--- config.mk ---
export PLATFORM = ihp-sg13g2
export DESIGN_NAME = dsp_addsub_arbiter
export DESIGN_NICKNAME = d
export VERILOG_FILES = /design/src/rtl/dsp_addsub_arbiter.sv
export SDC_FILE = /design/constraint.sdc
export NUM_CORES = 1
export LEC_CHECK = 0
export CAP_MARGIN = 20
export CORE_MARGIN = 17
export CORE_UTILIZATION = 62
export CTS_CLUSTER_SIZE = 6
export DETAILED_ROUTE_END_ITERATION = 8
export DONT_BUFFER_PORTS = 1
export PLACE_DENSITY = 0.88
export SKIP_CTS_REPAIR_TIMING = 1
export SLEW_MARGIN = 20
export SYNTH_ARGS = -nofsm -noshare
export SYNTH_HDL_FRONTEND = slang
export SYNTH_SLANG_ARGS = --single-unit
--- constraint.sdc ---
create_clock -name clk -period 1.55 [get_ports clk]
set_clock_uncertainty 0.2 [all_clocks]
set_input_delay 0.2325 -clock clk [delete_from_list [all_inputs] [get_ports clk]]
set_output_delay 0.2325 -clock clk [all_outputs]
set_load 0.05 [all_outputs]
--- src/rtl/dsp_addsub_arbiter.sv ---
// dsp_addsub_arbiter: round-robin sharing of one 32-bit DSP add/sub between two requesters,
// one pass for 32-bit ops, two carry-chained passes for 64-bit ops, registered response.
module dsp_addsub_arbiter #(
    parameter bit RR_INIT = 1'b0
) (
    input  logic        clk,
    input  logic        rst_n,
    input  logic        req0_valid,
    output logic        req0_ready,
    input  logic        req0_sub,
    input  logic        req0_wide,
    input  logic [63:0] req0_a,
    input  logic [63:0] req0_b,
    input  logic        req1_valid,
    output logic        req1_ready,
    input  logic        req1_sub,
    input  logic        req1_wide,
    input  logic [63:0] req1_a,
    input  logic [63:0] req1_b,
    output logic        rsp0_valid,
    output logic        rsp1_valid,
    output logic [63:0] rsp_result,
    output logic        rsp_carry,
    output logic        busy,
    output logic [31:0] dsp_in1,
    output logic [31:0] dsp_in2,
    output logic        dsp_sub,
    output logic        dsp_ci,
    input  logic [31:0] dsp_out,
    input  logic        dsp_co
);
    typedef enum logic [1:0] {IDLE, LO, HI, RESP} state_t;
    state_t state, state_next;
    logic ptr, id, sub, wide, c_lo, grant0, grant1, accept;
    logic [63:0] a, b;
    logic [31:0] res_lo;

    assign grant0 = req0_valid & (~req1_valid | ~ptr);
    assign grant1 = req1_valid & (~req0_valid | ptr);
    assign req0_ready = rst_n & (state == IDLE) & grant0;
    assign req1_ready = rst_n & (state == IDLE) & grant1;
    assign accept = req0_ready | req1_ready;
    assign busy = state != IDLE;

    always_comb begin
        state_next = state;
        dsp_in1 = '0;
        dsp_in2 = '0;
        dsp_sub = 1'b0;
        dsp_ci = 1'b0;
        case (state)
            IDLE: state_next = accept ? LO : IDLE;
            LO: begin
                dsp_in1 = a[31:0];
                dsp_in2 = b[31:0];
                dsp_sub = sub;
                state_next = wide ? HI : RESP;
            end
            HI: begin
                dsp_in1 = a[63:32];
                dsp_in2 = b[63:32];
                dsp_sub = sub;
                dsp_ci = c_lo;
                state_next = RESP;
            end
            default: state_next = IDLE;
        endcase
    end

    // The response is captured on the final pass so it holds until the next op completes.
    always_ff @(posedge clk or negedge rst_n) begin
        if (!rst_n) begin
            state <= IDLE;
            ptr <= RR_INIT;
            id <= 1'b0;
            sub <= 1'b0;
            wide <= 1'b0;
            a <= '0;
            b <= '0;
            res_lo <= '0;
            c_lo <= 1'b0;
            rsp0_valid <= 1'b0;
            rsp1_valid <= 1'b0;
            rsp_result <= '0;
            rsp_carry <= 1'b0;
        end else begin
            state <= state_next;
            rsp0_valid <= 1'b0;
            rsp1_valid <= 1'b0;
            if (accept) begin
                id <= req1_ready;
                ptr <= req0_ready;
                sub <= req1_ready ? req1_sub : req0_sub;
                wide <= req1_ready ? req1_wide : req0_wide;
                a <= req1_ready ? req1_a : req0_a;
                b <= req1_ready ? req1_b : req0_b;
            end
            if (state == LO) begin
                res_lo <= dsp_out;
                c_lo <= dsp_co;
            end
            if (state_next == RESP) begin
                rsp0_valid <= ~id;
                rsp1_valid <= id;
                rsp_result <= (state == HI) ? {dsp_out, res_lo} : {32'h0, dsp_out};
                rsp_carry <= dsp_co;
            end
        end
    end
endmodule

==> impl_summary.txt, run 1 <==
----------------------------------------------------
[Placed design]
  RePlAce Congestion ... ~0.66
  Half-perimeter wire length after detailed placement ... 34900 microns
  Number of port buffers ... 0

[Cells and area]
  Ratio of cells with drive above 1 in the final layout ... 0.170
  Leading cell types in the layout, fill and taps excluded ... mux2_1, dfrbpq_1, dlygate4sd3_1, buf_8, a22oi_1
  Ant. Diodes ... 0
  Area growth syn-to-layout ... 47.1%
  Final Util ... 0.937
  Final-stage net count ... about 1700
  Leading cell type in the layout, fill and taps excluded ... mux2_1

[Flow run]
  Max capacitance violation total ... 0

[Power and ir drop]
  Overall Power ... ~35 mW
  Worst supply voltage drop on vdd ... 32.5 mV
  P_leak ... 585 nW
  Power density normalized to cell area ... approximately 1200 nW/um^2

[Detailed routing]
  Via density ... 7.86
  Average wire per cell in the routed design ... 52.5 microns
  Total number of vias ... 10772
  Number of antenna-violating nets in the routed design ... 0
  DR pass1 iterations ... 5
  Drt drc ... 0
  Number of design-rule violations left by the first detailed-router iteration ... 1066
  Routed WL ... roughly 72000 microns

[Synth]
  Post-synthesis cell type with the largest combined area ... dfrbpq_1
  Proportion of synthesized chip area in sequential cells ... 0.559
  Synthesis warning total ... 1
  Synthesized area ... 20500 sq um
  Cells after Synth ... approximately 940
  Per-instance average area after synthesis ... approximately 22 sq um
  Number of nets produced by synthesis ... about 1200
  Yosys top cell area share ... 0.559
  Main area contributors after synthesis ... dfrbpq_1, mux2_1, a22oi_1
  Number of synthesized register bits ... approximately 230
  Number of different library cells in the post-synthesis netlist ... 19

[Worst setup path]
  Classification of the worst setup path ... reg2out
  Peak fanout along the critical path ... 8
  Worst R2R Path Depth ... 10
  Arrival time of the worst setup path ... around 1.3 ns
  Critical path required time ... about 1.1 ns
  Critical path capture point type ... output pin
  Critical Path Start Type ... register

[Timing]
  Worst-case hold slack ... -0.0826 ns
  Worst path setup slack after routing ... -0.172 ns
  Max-slew violations ... 0
  Setup-violating endpoint count in the final report ... roughly 180
  Setup TNS ... -11.89 ns
  Post-layout minimum cycle time ... around 1.7 ns
  Max-fanout violation count ... 0
  Ratio of final minimum period to clock period ... 1.11
  Max-slew headroom ... 0.831
  Worst Tran Pin Value ... ~0.42 ns
  Maximum clock rate ... approximately 0.58 GHz
  Setup repair after global routing missed its margin ... yes
  Final hold vios ... 32

[Die]
  Initial core utilization ... 0.637
  Core region area ... around 32000 sq um
  Die outline area ... 46600 sq um
  Number of top-level design ports ... ~430
  Height of the die ... 216 microns
  Chip width ... around 220 microns
  # Taps ... 0
  Total number of placement rows ... 47

[GRT]
  Antenna violations before repair ... 0
  Via count of the first global-routing pass ... ~8500
  Maximum number of pins on one net before global-route repair ... approximately 240
  Total Routing Usage GR ... 0.134
  Grt total ovfl ... 0
  Global-route wire length before repair ... 70400 microns

[CTS]
  Number of sinks handled by clock tree synthesis ... around 230
  Root cell of the clock tree ... buf_8
  # H-tree levels ... 3
  Total clock buffers created by CTS ... 48
  TritonCTS clock tree ... done
  Reg clk slew, reported paths ... 0.02 ns
  Clock latency at the later pin of the worst-skew pair ... roughly 0.30 ns
  Clock Tree Buf Depth ... 3

[Hold path]
  Type of the tightest min-delay check ... in2async

[Outcome]
  Run status ... complete, but fails checks
  Violations in the final reports ... negative hold slack, negative setup slack

----------------------------------------------------
[power breakdown]
part           internal [mW]  switching, mW
sequential              12.3           2.80
clock                   4.16           2.12
combinational           6.66           6.68
total                   23.1           11.6
[sequential cells by signal, indices dropped and copies added, names as in the netlist, 2 cells and up]
signal and cells:
a 64, b 64, rsp_result 64, res_lo 32
state 2
[path summary, 6_finish.rpt]
path,start,endpoint,slack [ns]
worst max register to register,state[1]$_DFF_PN0_,b[9]$_DFFE_PN0P_,-0.16
max in group asynchronous,rst_n,a[12]$_DFFE_PN0P_,0.65
worst max-delay path,state[1]$_DFF_PN0_,dsp_in1[2],-0.17
worst min register to register,b[24]$_DFFE_PN0P_,b[24]$_DFFE_PN0P_,0.12
min in group clk,req1_a[15],a[15]$_DFFE_PN0P_,-0.03
worst min-delay path,rst_n,a[6]$_DFFE_PN0P_,-0.08
[critical path, stage by stage (launching register included)]
cell and delay, ns:
dfrbpq_2 0.20, buf_8 0.08, nor2b_2 0.03, buf_8 0.09
buf_16 0.09, buf_2 0.08, a22oi_1 0.16, inv_1 0.14
buf_8 0.13
[cells by family (layout without fill, tap and decap cells)]
logic type	Yosys count	in the layout	share of synthesized area
buffers and inverters	172	599	0.0678
and+or+nand+nor	80	80	0.0324
DFF	234	234	0.559
muxes	294	294	0.260
AOI/OAI and AO/OA	164	164	0.0810
[cell type report]
| cell class | instances | area [sq um] |
|---|---|---|
| Sequential cell | 234 | 11500 |
| Fill cell | 464 | 2050 |
| Timing Repair Buffer | 449 | 8440 |
| Clock buffer | 49 | 2030 |
| Multi-Input combinational cell | 538 | 7670 |
| Inverter | 101 | 579 |
[routing by layer]
metal / part of all wire / wire length [microns] / global-route usage / vias to the layer above
Metal5: 0.0015 / 108 / 0 / -
Metal4: 0.11 / 8140 / 0.00541 / 20
Metal3: 0.40 / 28500 / 0.201 / 950
Metal2: 0.49 / 35200 / 0.347 / 5443
Metal1: - / - / - / 4359
[cell usage after synthesis]
cell type,number
nor2b_1,3
a21o_1,1
a22oi_1,96
a21oi_1,33
nand2_1,35
nand2b_1,3
buf_1,22
buf_2,22
buf_8,10
mux2_1,294
nand3_1,1
nand4_1,1
nor2_2,1
inv_1,101
nor2_1,1
buf_4,17
o21ai_1,34
dfrbpq_1,234
and2_1,35
[metrics by stage]
step	hold WS [ns]	setup WS (ns)	cells	instance area, sq um
floorplan	0.0414	0.138	944	20500
global placement	0.100	-0.0522	1072	22900
detailed placement	0.101	-0.130	1072	22900
CTS	-0.155	-0.242	1121	24900
global route	-0.0537	-0.286	1371	30200
finish	-0.0826	-0.172	1371	30200
Power figures use the tool's default switching activity.
==> inputs of run 2 (changes only) <==
--- a/config.mk
+++ b/config.mk
@@ -7,11 +7,12 @@
 export LEC_CHECK = 0
 export CAP_MARGIN = 20
 export CORE_MARGIN = 17
-export CORE_UTILIZATION = 62
+export CORE_UTILIZATION = 63
+export CTS_BUF_LIST = sg13g2_buf_4 sg13g2_buf_8
 export CTS_CLUSTER_SIZE = 6
 export DETAILED_ROUTE_END_ITERATION = 8
 export DONT_BUFFER_PORTS = 1
-export PLACE_DENSITY = 0.88
+export PLACE_DENSITY = 0.89
 export SKIP_CTS_REPAIR_TIMING = 1
 export SLEW_MARGIN = 20
 export SYNTH_ARGS = -nofsm -noshare
==> run 2 against run 1 <==
  * The flow still finishes with violations (negative hold slack, negative setup slack)
  * Count of clock-buffer cells in the layout is the same
  * Global-route usage shrank 0.47 points
  * Cell area shrank 4.4%
  * Maximum frequency grew 3.1%
  * Sequential cell count is the same
  * Sequential share of layout area grew 1.8 points
  * Register-to-register slack gained 0.05 ns
  * Wire length shrank 4.6%
  * Hold slack lost 0.033 ns
  * Critical path type unchanged
  * Largest cell class unchanged
  * Highest routed layer unchanged
==> impl_summary.txt, run 2 (synthesized netlist as in run 1, its figures left out) <==
----------------------------------------------------
[Outcome]
  Run status ... complete, but fails checks
  Violations in the final reports ... negative hold slack, negative setup slack

[Die]
  Core region area ... between 30000 and 40000 sq um
  Chip width ... 214 microns
  Height of the die ... 214 microns
  Number of top-level design ports ... between 400 and 500
  Initial core utilization ... 0.642
  # Taps ... 0
  Total number of placement rows ... 47
  Die outline area ... roughly 46000 sq um

[Cells and area]
  Leading cell type in the layout, fill and taps excluded ... mux2_1
  Top Registers ... a x64, b x64, rsp_result x64
  Ratio of cells with drive above 1 in the final layout ... 0.169
  Final-stage net count ... approximately 1700
  Ant. Diodes ... 0
  Area growth syn-to-layout ... 40.6%
  Filler cell count ... around 570
  Leading cell types in the layout, fill and taps excluded ... mux2_1, dfrbpq_1, dlygate4sd3_1, buf_8, a22oi_1

[Detailed routing]
  Via density ... between 7 and 8
  Detail Route Metal4 WL ... slightly above 8000 microns
  Average wire per cell in the routed design ... roughly 50 microns
  Number of antenna-violating nets in the routed design ... 0
  Drt drc ... 0
  Total number of vias ... about 11000
  Routed Metal3 length ... 27900 microns
  Post-route Metal2 wirelength ... 32600 microns
  Uppermost layer routed ... Metal5
  DR pass1 iterations ... 5
  Routed WL ... around 69000 microns
  Number of design-rule violations left by the first detailed-router iteration ... approximately 1100

[Placed design]
  Half-perimeter wire length after detailed placement ... roughly 36000 microns
  RePlAce Congestion ... between 0.7 and 0.8
  Number of port buffers ... 0

[Power and ir drop]
  Power density normalized to cell area ... between 1000 and 1500 nW/um^2
  P_leak ... 607 nW
  Worst supply voltage drop on vdd ... about 16 mV
  Overall Power ... around 32 mW

[CTS]
  TritonCTS clock tree ... done
  Number of sinks handled by clock tree synthesis ... about 230
  # H-tree levels ... 3
  Total clock buffers created by CTS ... between 40 and 50
  Root cell of the clock tree ... buf_8
  Reg clk slew, reported paths ... 0.04 ns
  Clock Tree Buf Depth ... 3
  Clock latency at the later pin of the worst-skew pair ... between 0.2 and 0.3 ns

[GRT]
  Maximum number of pins on one net before global-route repair ... approximately 240
  Grt total ovfl ... 0
  Total Routing Usage GR ... 0.130
  Via count of the first global-routing pass ... a little over 8000
  Antenna violations before repair ... 0
  Global-route wire length before repair ... roughly 68000 microns

[Worst setup path]
  Classification of the worst setup path ... reg2out
  Peak fanout along the critical path ... 8
  Critical Path Start Type ... register
  Arrival time of the worst setup path ... ~1.2 ns
  Critical path required time ... ~1.1 ns
  Critical path capture point type ... output pin

[Timing]
  Worst Tran Pin Value ... ~0.53 ns
  Max-fanout violation count ... 0
  Max-slew headroom ... 0.789
  Final hold vios ... 24
  Maximum clock rate ... around 0.6 GHz
  Worst path setup slack after routing ... -0.121 ns
  Ratio of final minimum period to clock period ... 1.08
  Setup-violating endpoint count in the final report ... 65
  Setup repair after global routing missed its margin ... yes
  Worst-case hold slack ... -0.116 ns
  Post-layout minimum cycle time ... 1.67 ns
  Setup TNS ... -2.31 ns
  Max-slew violations ... 0

[Hold path]
  Type of the tightest min-delay check ... in2async

[Flow run]
  Max capacitance violation total ... 0

----------------------------------------------------
==> run 2: routing by layer <==
metal	GRT usage	vias up
Metal3	0.195	890
Metal2	0.336	5276
Metal1	-	4344
Metal5	0	-
Metal4	0.00287	17
==> run 2: per-stage QoR <==
stage / hold WS [ns] / util / instance area [sq um] / worst slack [ns] / cells
floorplan: 0.0414 / - / 20500 / 0.138 / 944
finish: -0.116 / 0.902 / 28900 / -0.121 / 1370
detailed placement: 0.0990 / 0.715 / 22900 / -0.135 / 1077
global placement: 0.0856 / 0.714 / 22800 / -0.0264 / 1073
CTS: -0.137 / 0.751 / 24000 / -0.376 / 1126
global route: -0.0339 / 0.902 / 28900 / -0.200 / 1370
==> run 2: report_power, final <==
part           internal, mW  switching, mW
logic                  6.43           6.46
clock network          2.33           1.78
registers              12.3           2.77
==> run 2: path summary, 6_finish.rpt <==
kind	startpoint	to	slack (ns)	cells past startpoint
min in group clk	req1_b[47]	b[47]$_DFFE_PN0P_	-0.01	2
min	rst_n	a[28]$_DFFE_PN0P_	-0.12	0
max reg2reg	ptr$_DFFE_PN0P_	b[20]$_DFFE_PN0P_	-0.11	8
min reg2reg	res_lo[11]$_DFFE_PN0P_	res_lo[11]$_DFFE_PN0P_	0.12	1
max	state[1]$_DFF_PN0_	dsp_in2[4]	-0.12	6
max in group asynchronous	rst_n	a[41]$_DFFE_PN0P_	0.79	1
==> run 2: final cells by class <==
cell class                      count  area (sq um)  area share
Timing Repair Buffer              448          7980       0.277
Inverter                          101           584      0.0202
Sequential cell                   234         11500       0.397
Clock buffer                       49          1160      0.0401
Multi-Input combinational cell    538          7670       0.266
==> run 2: worst max-delay path, cell delays in order (launching register included) <==
cell,delay (ns)
dfrbpq_2,0.20
nor2b_2,0.12
buf_8,0.12
buf_2,0.15
a22oi_1,0.14
inv_1,0.11
buf_8,0.12
==> inputs of run 3 (changes only) <==
--- a/config.mk
+++ b/config.mk
@@ -5,13 +5,16 @@
 export SDC_FILE = /design/constraint.sdc
 export NUM_CORES = 1
 export LEC_CHECK = 0
+export BUFFER_PORTS_ARGS = -buffer_cell sg13g2_buf_2
 export CAP_MARGIN = 20
+export CELL_PAD_IN_SITES_DETAIL_PLACEMENT = 1
+export CELL_PAD_IN_SITES_GLOBAL_PLACEMENT = 2
 export CORE_MARGIN = 17
-export CORE_UTILIZATION = 63
+export CORE_UTILIZATION = 35
 export CTS_BUF_LIST = sg13g2_buf_4 sg13g2_buf_8
 export CTS_CLUSTER_SIZE = 6
 export DETAILED_ROUTE_END_ITERATION = 8
-export DONT_BUFFER_PORTS = 1
+export HOLD_SLACK_MARGIN = 0.1
 export PLACE_DENSITY = 0.89
 export SKIP_CTS_REPAIR_TIMING = 1
 export SLEW_MARGIN = 20
==> run 3 against run 2 <==
  * The flow finishes with violations (negative setup slack)
  * Clock power is 1% lower
  * Critical path depth is 7 higher
  * Largest cell class is now buffers
  * Cell area is 19% higher
  * Via count is 12% higher
  * Maximum frequency is 4.5% lower
  * First-iteration DRC count is 26% lower
  * Hold slack better by 0.20 ns
  * Combinational power is 18% higher
  * Final cell count is 35% higher
  * Register-to-register slack worse by 0.09 ns
  * Sequential power is 9.9% lower
==> impl_summary.txt, run 3 (synthesized netlist as in run 1, its figures left out) <==
----------------------------------------------------
[Outcome]
  Run status ... complete, but fails checks
  Violations in the final reports ... negative setup slack

[Cells and area]
  Final-stage net count ... 2152
  Leading cell types in the layout, fill and taps excluded ... buf_2, dlygate4sd3_1, mux2_1, dfrbpq_1, buf_8
  Fin area ... ~34000 sq um
  Area growth syn-to-layout ... 67.9%
  Top Registers ... a x64, b x64, rsp_result x64
  Ratio of cells with drive above 1 in the final layout ... 0.338
  Ant. Diodes ... 0
  Final Util ... 0.599
  Leading cell type in the layout, fill and taps excluded ... buf_2

[Hold path]
  Launch point of the worst hold path ... rsp_result[4]$_DFFE_PN0P_
  Worst min-delay path endpoint ... rsp_result[4]$_DFFE_PN0P_
  Type of the tightest min-delay check ... reg2reg
  Cell count of the worst hold path ... 2

[CTS]
  Root cell of the clock tree ... buf_8
  Clock Tree Buf Depth ... 3
  Reg clk slew, reported paths ... approximately 0.030 ns
  Total clock buffers created by CTS ... 48
  TritonCTS clock tree ... done
  Number of sinks handled by clock tree synthesis ... 234
  # H-tree levels ... 3
  Clock latency at the later pin of the worst-skew pair ... 0.28 ns

[Worst setup path]
  Worst-path cell chain ... buf_1 > buf_2 > nor2_2 > buf_2 > nand4_1 > buf_2 > buf_16 > buf_16 > buf_16 > buf_16 > buf_1 > mux2_1 > mux2_1
  End of the worst register-to-register path ... b[34]$_DFFE_PN0P_
  Critical path buffers and inverters ... 9
  Worst-path cell with the longest stage delay ... dfrbpq_2
  Critical path required time ... roughly 1.5 ns
  Setup slack of the most critical reg-to-reg path ... -0.20 ns
  Peak fanout along the critical path ... 7
  Total stage count of the critical path ... 13
  Arrival time of the worst setup path ... ~1.7 ns
  CP max stage delay ... roughly 0.19 ns
  Worst R2R Path Depth ... 13
  Critical Path Start Type ... register
  Most used cell, CP ... buf_16
  Critical path capture point type ... register
  Classification of the worst setup path ... reg2reg
  Largest delay contributor family on the critical path ... buffers and inverters
  Reg2reg start ... state[1]$_DFF_PN0_

[Detailed routing]
  Number of antenna-violating nets in the routed design ... 0
  Drt drc ... 0
  Via density ... approximately 6.4
  Post-route Metal2 wirelength ... about 44000 microns
  Routed WL ... 79900 microns
  Number of design-rule violations left by the first detailed-router iteration ... approximately 800
  Total number of vias ... approximately 12000
  DR pass1 iterations ... 5
  Detail Route Metal4 WL ... approximately 5100 microns
  Average wire per cell in the routed design ... 43.1 microns
  Routed Metal3 length ... 30500 microns

[Timing]
  Ratio of final minimum period to clock period ... 1.13
  Max-slew violations ... 0
  Worst-case hold slack ... 0.0891 ns
  Final hold vios ... 0
  Maximum clock rate ... between 0.5 and 0.6 GHz
  Setup repair after global routing missed its margin ... yes
  Post-layout minimum cycle time ... roughly 1.7 ns
  Worst Tran Pin Value ... 0.260 ns
  Max-slew headroom ... 0.896
  Setup-violating endpoint count in the final report ... 190
  Max-fanout violation count ... 0
  Worst path setup slack after routing ... -0.198 ns

[GRT]
  Global-route wire length before repair ... a little under 80000 microns
  Total Routing Usage GR ... 0.0902
  Maximum number of pins on one net before global-route repair ... 9
  Grt total ovfl ... 0
  Antenna violations before repair ... 0
  Via count of the first global-routing pass ... between 10000 and 15000

[Placed design]
  Number of port buffers ... roughly 430
  Half-perimeter wire length after detailed placement ... 44900 microns
  RePlAce Congestion ... ~0.63
  Post-DP Area ... between 20000 and 30000 sq um

[Power and ir drop]
  P_leak ... about 1600 nW
  Worst supply voltage drop on vdd ... between 10 and 15 mV
  Power density normalized to cell area ... between 900 and 1000 nW/um^2

[Die]
  # Taps ... 0
  Die outline area ... approximately 76000 sq um
  Chip width ... between 200 and 300 microns
  Total number of placement rows ... 63
  Core region area ... approximately 57000 sq um
  Number of top-level design ports ... 433
  Height of the die ... between 200 and 300 microns
  Initial core utilization ... 0.357

[Flow run]
  Max capacitance violation total ... 0

----------------------------------------------------
run 3: cell types whose count changed in the layout (fill, tap and decap cells not counted), moves of 2 or more:
cell / before / now
mux2_2: 0 / 2
inv_2: 12 / 7
dlygate4sd3_1: 229 / 294
inv_1: 88 / 93
mux2_1: 294 / 292
buf_4: 15 / 25
a21oi_1: 33 / 31
buf_2: 24 / 399
buf_1: 55 / 79
a21oi_2: 0 / 2
buf_16: 21 / 47
buf_8: 153 / 137
run 3: how the worst max path moves through the flow:
stage | startpoint | end | slack (ns)
2_1_floorplan | state[1]$_DFF_PN0_ | dsp_in2[10] | 0.14
3_3_place_gp | rst_n | b[27]$_DFFE_PN0P_ | -0.06
3_5_place_dp | state[1]$_DFF_PN0_ | dsp_in2[26] | -0.06
4_1_cts | state[1]$_DFF_PN0_ | dsp_in2[26] | -0.39
5_1_grt | state[1]$_DFF_PN0_ | dsp_in1[7] | -0.31
6_report | state[1]$_DFF_PN0_ | b[34]$_DFFE_PN0P_ | -0.20
run 3: worst min-delay path: stages (launching register included):
cell and delay (ns):
dfrbpq_1 0.18, nand2_1 0.04, o21ai_1 0.04
run 3: per-layer routing:
| metal | GRT usage | part of all wire | vias up |
|---|---|---|---|
| Metal1 | - | - | 5324 |
| Metal3 | 0.153 | 0.38 | 519 |
| Metal2 | 0.213 | 0.55 | 5955 |
| Metal4 | 0 | 0.064 | 0 |
| Metal5 | 0 | 0 | - |
run 3: final cells by class:
type                    count  area, sq um
fillers                  3382        23000
clock buffers              49         1160
flip-flops and latches    234        11500
repair buffers            932        13600
inverters                 101          575
multi-input cells         538         7690
run 3: where the power goes:
group	total [mW]	switching [mW]	internal, mW
Sequential	13.6	1.25	12.3
Clock	4.07	1.75	2.33
Combinational	15.2	7.81	7.42
Total	32.9	10.8	22.0
run 3: per-stage QoR:
step	setup TNS [ns]	power [mW]	cells	worst slack, ns
2_1_floorplan	0	20.6	944	0.138
3_3_place_gp	-2.12	24.5	1483	-0.0645
3_5_place_dp	-2.27	24.8	1483	-0.0615
4_1_cts	-19.81	28.8	1532	-0.389
5_1_grt	-39.21	34.1	1854	-0.311
6_report	-20.26	32.9	1854	-0.198
